<file path="src/rtl/multiplier_unit.sv">
// multiplier_unit: pipelined RV-style multiplier (MUL/MULH/MULHSU/MULHU).
// Stage 1 captures the extended operands, stage 2 forms the product and
// selects the result half, and the remaining stages carry the result to the
// output register (stage STAGES).
// Optional feature: define MULTIPLIER_STAGE_TAP_EN to drive stage_rd_addr and
// stage_rd_en from the live stage contents for hazard detection; otherwise
// both are tied to 0.
// Handshake: an operation is accepted on a rising edge with in_valid=1,
// stall=0 and flush=0. There is no backpressure other than stall, and
// out_valid is a one-cycle-per-result qualifier for ans/out_rd_*.
module multiplier_unit #(
  parameter int XLEN   = 32,
  parameter int STAGES = 3
) (
  input  logic                  clk,
  input  logic                  rst_n,
  input  logic                  stall,
  input  logic                  flush,
  input  logic                  in_valid,
  input  logic [XLEN-1:0]       rs1_value,
  input  logic [XLEN-1:0]       rs2_value,
  input  logic [1:0]            funct,
  input  logic [4:0]            rd_addr,
  input  logic                  rd_en,
  output logic                  out_valid,
  output logic [4:0]            out_rd_addr,
  output logic                  out_rd_en,
  output logic [XLEN-1:0]       ans,
  output logic                  busy,
  output logic [5*STAGES-1:0]   stage_rd_addr,
  output logic [STAGES-1:0]     stage_rd_en
);

  localparam int LAST = STAGES - 1;

  // Per-stage control; index 0 is stage 1, index LAST is the output register.
  // en_q holds valid & rd_en so it can feed stage_rd_en directly.
  logic [STAGES-1:0] vld_q, vld_d;
  logic [STAGES-1:0] en_q, en_d;
  logic [4:0]        rd_q  [STAGES-1:0];
  logic [4:0]        rd_d  [STAGES-1:0];

  // Stage 1 operands (already extended to XLEN+1 bits) and operation.
  logic [XLEN:0]     a1_q, a1_d;
  logic [XLEN:0]     b1_q, b1_d;
  logic [1:0]        f1_q, f1_d;

  // Results for stages 2..STAGES.
  logic [XLEN-1:0]   res_q [LAST:1];
  logic [XLEN-1:0]   res_d [LAST:1];

  logic              accept;
  logic              rs1_signed;
  logic              rs2_signed;
  logic [XLEN:0]     a_ext;
  logic [XLEN:0]     b_ext;
  logic [2*XLEN-1:0] prod;
  logic [XLEN-1:0]   sel_res;

  assign accept = in_valid & ~stall & ~flush;

  // Operand extension: rs1 signed for MULH/MULHSU, rs2 signed for MULH only.
  assign rs1_signed = (funct == 2'b01) || (funct == 2'b10);
  assign rs2_signed = (funct == 2'b01);
  assign a_ext      = {rs1_signed & rs1_value[XLEN-1], rs1_value};
  assign b_ext      = {rs2_signed & rs2_value[XLEN-1], rs2_value};

  // Only the low 2*XLEN bits of the (2*XLEN+2)-bit signed product are ever
  // selected, so a modular multiply of sign-extended operands is exact there.
  assign prod    = {{(XLEN-1){a1_q[XLEN]}}, a1_q} * {{(XLEN-1){b1_q[XLEN]}}, b1_q};
  assign sel_res = (f1_q == 2'b00) ? prod[XLEN-1:0] : prod[2*XLEN-1:XLEN];

  // Next-state: flush clears everything, stall holds, otherwise shift by one.
  always_comb begin
    vld_d = vld_q;
    en_d  = en_q;
    rd_d  = rd_q;
    a1_d  = a1_q;
    b1_d  = b1_q;
    f1_d  = f1_q;
    res_d = res_q;
    if (flush) begin
      vld_d = '0;
      en_d  = '0;
      a1_d  = '0;
      b1_d  = '0;
      f1_d  = '0;
      for (int k = 0; k < STAGES; k++) rd_d[k] = '0;
      for (int k = 1; k < STAGES; k++) res_d[k] = '0;
    end else if (!stall) begin
      // Stage 1: capture a new operation or insert a zeroed bubble.
      vld_d[0] = accept;
      en_d[0]  = accept & rd_en;
      rd_d[0]  = accept ? rd_addr : 5'd0;
      a1_d     = accept ? a_ext : '0;
      b1_d     = accept ? b_ext : '0;
      f1_d     = accept ? funct : 2'b00;
      // Stage 2: product half selected from stage 1.
      vld_d[1] = vld_q[0];
      en_d[1]  = en_q[0];
      rd_d[1]  = vld_q[0] ? rd_q[0] : 5'd0;
      res_d[1] = vld_q[0] ? sel_res : '0;
      // Stages 3..STAGES: carry the result forward, zeroing bubbles.
      for (int k = 2; k < STAGES; k++) begin
        vld_d[k] = vld_q[k-1];
        en_d[k]  = en_q[k-1];
        rd_d[k]  = vld_q[k-1] ? rd_q[k-1] : 5'd0;
        res_d[k] = vld_q[k-1] ? res_q[k-1] : '0;
      end
    end
  end

  // Pipeline registers with asynchronous clear.
  always_ff @(posedge clk or negedge rst_n) begin
    if (!rst_n) begin
      vld_q <= '0;
      en_q  <= '0;
      a1_q  <= '0;
      b1_q  <= '0;
      f1_q  <= '0;
      for (int k = 0; k < STAGES; k++) rd_q[k] <= '0;
      for (int k = 1; k < STAGES; k++) res_q[k] <= '0;
    end else begin
      vld_q <= vld_d;
      en_q  <= en_d;
      a1_q  <= a1_d;
      b1_q  <= b1_d;
      f1_q  <= f1_d;
      rd_q  <= rd_d;
      res_q <= res_d;
    end
  end

  assign out_valid   = vld_q[LAST];
  assign out_rd_en   = en_q[LAST];
  assign out_rd_addr = rd_q[LAST];
  assign ans         = res_q[LAST];
  assign busy        = |vld_q;

`ifdef MULTIPLIER_STAGE_TAP_EN
  // Pack per-stage destinations for the hazard unit; stage 1 in bits [4:0].
  always_comb begin
    stage_rd_addr = '0;
    for (int k = 0; k < STAGES; k++) stage_rd_addr[5*k +: 5] = rd_q[k];
  end
  assign stage_rd_en = en_q;
`else
  assign stage_rd_addr = '0;
  assign stage_rd_en   = '0;
`endif

endmodule

</file>
<file path="config.mk">
export PLATFORM = ihp-sg13g2
export DESIGN_NAME = multiplier_unit
export DESIGN_NICKNAME = d
export VERILOG_FILES = /design/src/rtl/multiplier_unit.sv
export SDC_FILE = /design/constraint.sdc
export NUM_CORES = 2
export LEC_CHECK = 0
export ABC_CLOCK_PERIOD_IN_PS = 11740
export BUFFER_PORTS_ARGS = -buffer_cell sg13g2_buf_4
export CAP_MARGIN = 15
export CELL_PAD_IN_SITES_DETAIL_PLACEMENT = 0
export CELL_PAD_IN_SITES_GLOBAL_PLACEMENT = 1
export CORE_ASPECT_RATIO = 0.75
export CORE_MARGIN = 20
export CORE_UTILIZATION = 55
export CTS_BUF_LIST = sg13g2_buf_8
export CTS_CLUSTER_SIZE = 8
export DETAILED_ROUTE_END_ITERATION = 12
export GPL_ROUTABILITY_DRIVEN = 0
export PLACE_DENSITY = 0.95
export SLEW_MARGIN = 20
export SYNTH_ARGS = -nofsm -noshare
export SYNTH_HDL_FRONTEND = slang
export SYNTH_SLANG_ARGS = --single-unit
</file>
<file path="constraint.sdc">
create_clock -name clk -period 11.74 [get_ports clk]
set_input_delay 2.935 -clock clk [delete_from_list [all_inputs] [get_ports clk]]
set_output_delay 2.935 -clock clk [all_outputs]
set_load 0.01 [all_outputs]
</file>
==> run metrics <==
via/cell ratio 6.65; vias in the first global route 63200; outcome finished, violations left; row cnt 104; Setup Skew 0.0197 ns; Bufs on Longest Clock Path 3; Critical Path End Type flop; Worst R2R End res_q[31]; Final Slew Violations 0; commonest non-fill, non-tap cells in the layout 1804 x nand2_1, 1652 x xnor2_1, 1056 x o21ai_1, 733 x buf_1, 571 x a21oi_1; initial antenna violation count 0; first drt pass iteration count 5; highest clock rate 149 MHz; Worst Setup Slack, final 5.02 ns; failing checks max-fanout violations; die width around 570 um; FILL cells ~13000; Worst-Margin Slew 0.672 ns; Die Y 439 um; period utilisation layout 0.572; total wire length between 200000 and 300000 um; Worst-path clk slew about 0.040 ns; first-pass GRT wire length approximately 420000 um; DRT iter0 DRCs approximately 5000; total power 0.00194 W; worst setup path start b1_q[3]; setup bufs post-CTS 0; final core occ 0.519; H-tree depth 5; Initial Util 0.559; Detail Placement HPWL 243000 um; setup TNS 0 ns; n_taps 0; Post-CTS Resized 0; Hold Vio Cnt, Final 0; syn_area_per_cell 11.0 sq um; Ports 135; Tot GR Track Use 0.139; Worst Path Required approximately 12 ns; Root Buffer buf_8; FF+latch count, synth between 150 and 200; Worst Path Arrival 6.96 ns; RR Startpoint b1_q[3]; max-fanout violation count 1; PortBufs approximately 120; CP Class flop to flop; Mapped Cells 10600; core area between 200000 and 250000 sq um; peak supply drop 856 uV; fin nets a little over 10000; DRC violations left 0; synth warn 1; Leak Pwr around 6700 nW; CTS buffer count 49; hold buffers post-CTS 0; Pwr Density 17.9 nW/um^2; Seq. cell area 7500 sq um; HP Class flop to flop; share of the yosys chip area belonging to registers 0.0642; crit-path max cell delay 0.42 ns; R2R depth 37; internal reg-to-reg setup slack approximately 5.0 ns; startpoint class of the critical path flop; area of the mapped netlist about 120000 sq um; commonest non-fill, non-tap cell in the layout nand2_1; Post-Place Cells ~10000; synth unique cells 40; Final min period 6.72 ns; RSZ-0062 raised after global routing false; setup violators final 0; crit path to res_q[31]; clk sinks 153; Routed Antenna Nets 0; Max-Cap Viols 0; Area growth syn-to-layout -7.09%; normalized max-slew margin 0.732; largest net degree at the start of global routing 17; Worst Path Max Fanout 8; Non-Filler Instances 10100; GR Overflow Total 0; Clock Latency Late Sink between 0.3 and 0.4 ns; area of the multi-input gates a little over 90000 sq um; dpl ws between 5 and 6 ns; CTS tree done; die area 251000 sq um; share of layout cells above drive strength 1 0.0201; slowest cell on the critical path xnor2_1; Via Count 67100; DR WL/cell 28.0 um
## routing by layer
metal,vias to the layer above,GRT usage,wire (um)
Metal5,-,0.00141,1930
Metal4,138,0.00577,16900
Metal3,2842,0.272,149000
Metal2,30500,0.276,115000
Metal1,33600,-,-
## worst min-delay path by stage
stage	startpoint	endpoint	slack, ns	cells past startpoint
6_report	res_q[10]	res_q[10]	0.29	2
2_1_floorplan	res_q[26]	res_q[26]	0.26	2
3_3_place_gp	res_q[10]	res_q[10]	0.28	2
5_1_grt	res_q[8]	ans[8]	0.28	2
4_1_cts	res_q[25]	ans[25]	0.27	2
3_5_place_dp	res_q[10]	res_q[10]	0.29	2
## cell usage after synthesis
cell type | instances | share of area
and3_2 | 1 | 0.00011
o21ai_1 | 1056 | 0.082
inv_1 | 320 | 0.015
nor4_1 | 26 | 0.0024
nand3_1 | 168 | 0.013
and2_2 | 1 | 0.000093
a21oi_2 | 11 | 0.0014
xor2_1 | 564 | 0.070
buf_4 | 154 | 0.019
mux4_1 | 1 | 0.00033
nor2_1 | 558 | 0.035
or4_1 | 15 | 0.0019
nor3_2 | 3 | 0.00042
a221oi_1 | 84 | 0.010
mux2_1 | 32 | 0.0050
nand4_1 | 280 | 0.026
and4_1 | 43 | 0.0053
nor4_2 | 5 | 0.00093
buf_1 | 791 | 0.049
nor2b_1 | 106 | 0.0082
and3_1 | 74 | 0.0080
tielo | 1 | 0.000062
nand2_2 | 13 | 0.0012
buf_8 | 276 | 0.056
a21o_1 | 283 | 0.031
buf_16 | 13 | 0.0050
buf_2 | 169 | 0.013
nand3b_1 | 43 | 0.0047
nand2_1 | 1804 | 0.11
a22oi_1 | 429 | 0.040
nor3_1 | 122 | 0.0095
or3_1 | 69 | 0.0075
nor2_2 | 3 | 0.00028
inv_2 | 1 | 0.000062
dfrbpq_1 | 153 | 0.064
nand2b_1 | 180 | 0.014
a21oi_1 | 571 | 0.044
or2_1 | 227 | 0.018
and2_1 | 273 | 0.021
xnor2_1 | 1652 | 0.21
## registers in the layout, summed over array words and instances (netlist names)
register	cells
a1_q	33
b1_q	33
ans	32
res_q	32
rd_q	10
out_rd_addr	5
en_q	3
vld_q	3
f1_q	2
## per-stage QoR
step | hold slack, ns | instance area (sq um)
floorplan | 0.263 | 117000
global placement | 0.280 | 107000
detailed placement | 0.287 | 107000
CTS | 0.271 | 109000
global route | 0.275 | 109000
finish | 0.293 | 109000
## critical path, delay by kind of cell, from the launching register on
family	cells	cell delay [ns]
simple gates	8	1.22
compound gates	14	1.93
buf+inv	6	1.16
mux	1	0.17
xor+xnor	8	1.83
flops	1	0.29
## power breakdown
part | switching (W) | internal, W | total [W]
logic | 0.000450 | 0.000233 | 0.000684
registers | 0.0000147 | 0.000719 | 0.000734
clock network | 0.000214 | 0.000308 | 0.000528
## area by class of cell
| class | count | area share |
|---|---|---|
| clock inverters | 7 | 0.000351 |
| inverters | 321 | 0.0161 |
| repair buffers | 849 | 0.0645 |
| tie cells | 18 | 0.00120 |
| flip-flops and latches | 153 | 0.0690 |
| diodes | 1 | 0.0000501 |
| multi-input cells | 8697 | 0.838 |
| clock buffers | 49 | 0.0106 |
## cells by family (layout without fill, tap and decap cells)
group | count (synthesis) | count (layout) | synth area share
xor gates and xnor gates | 2216 | 2216 | 0.275
DFF | 153 | 153 | 0.0642
AOI/OAI and AO/OA | 2434 | 2434 | 0.209
other | 1 | 19 | 0.0000621
buffers and inverters | 1724 | 1226 | 0.157
muxes | 33 | 33 | 0.00530
and+or+nand+nor | 4014 | 4014 | 0.289
No activity file was read; power rests on OpenSTA's default activity.
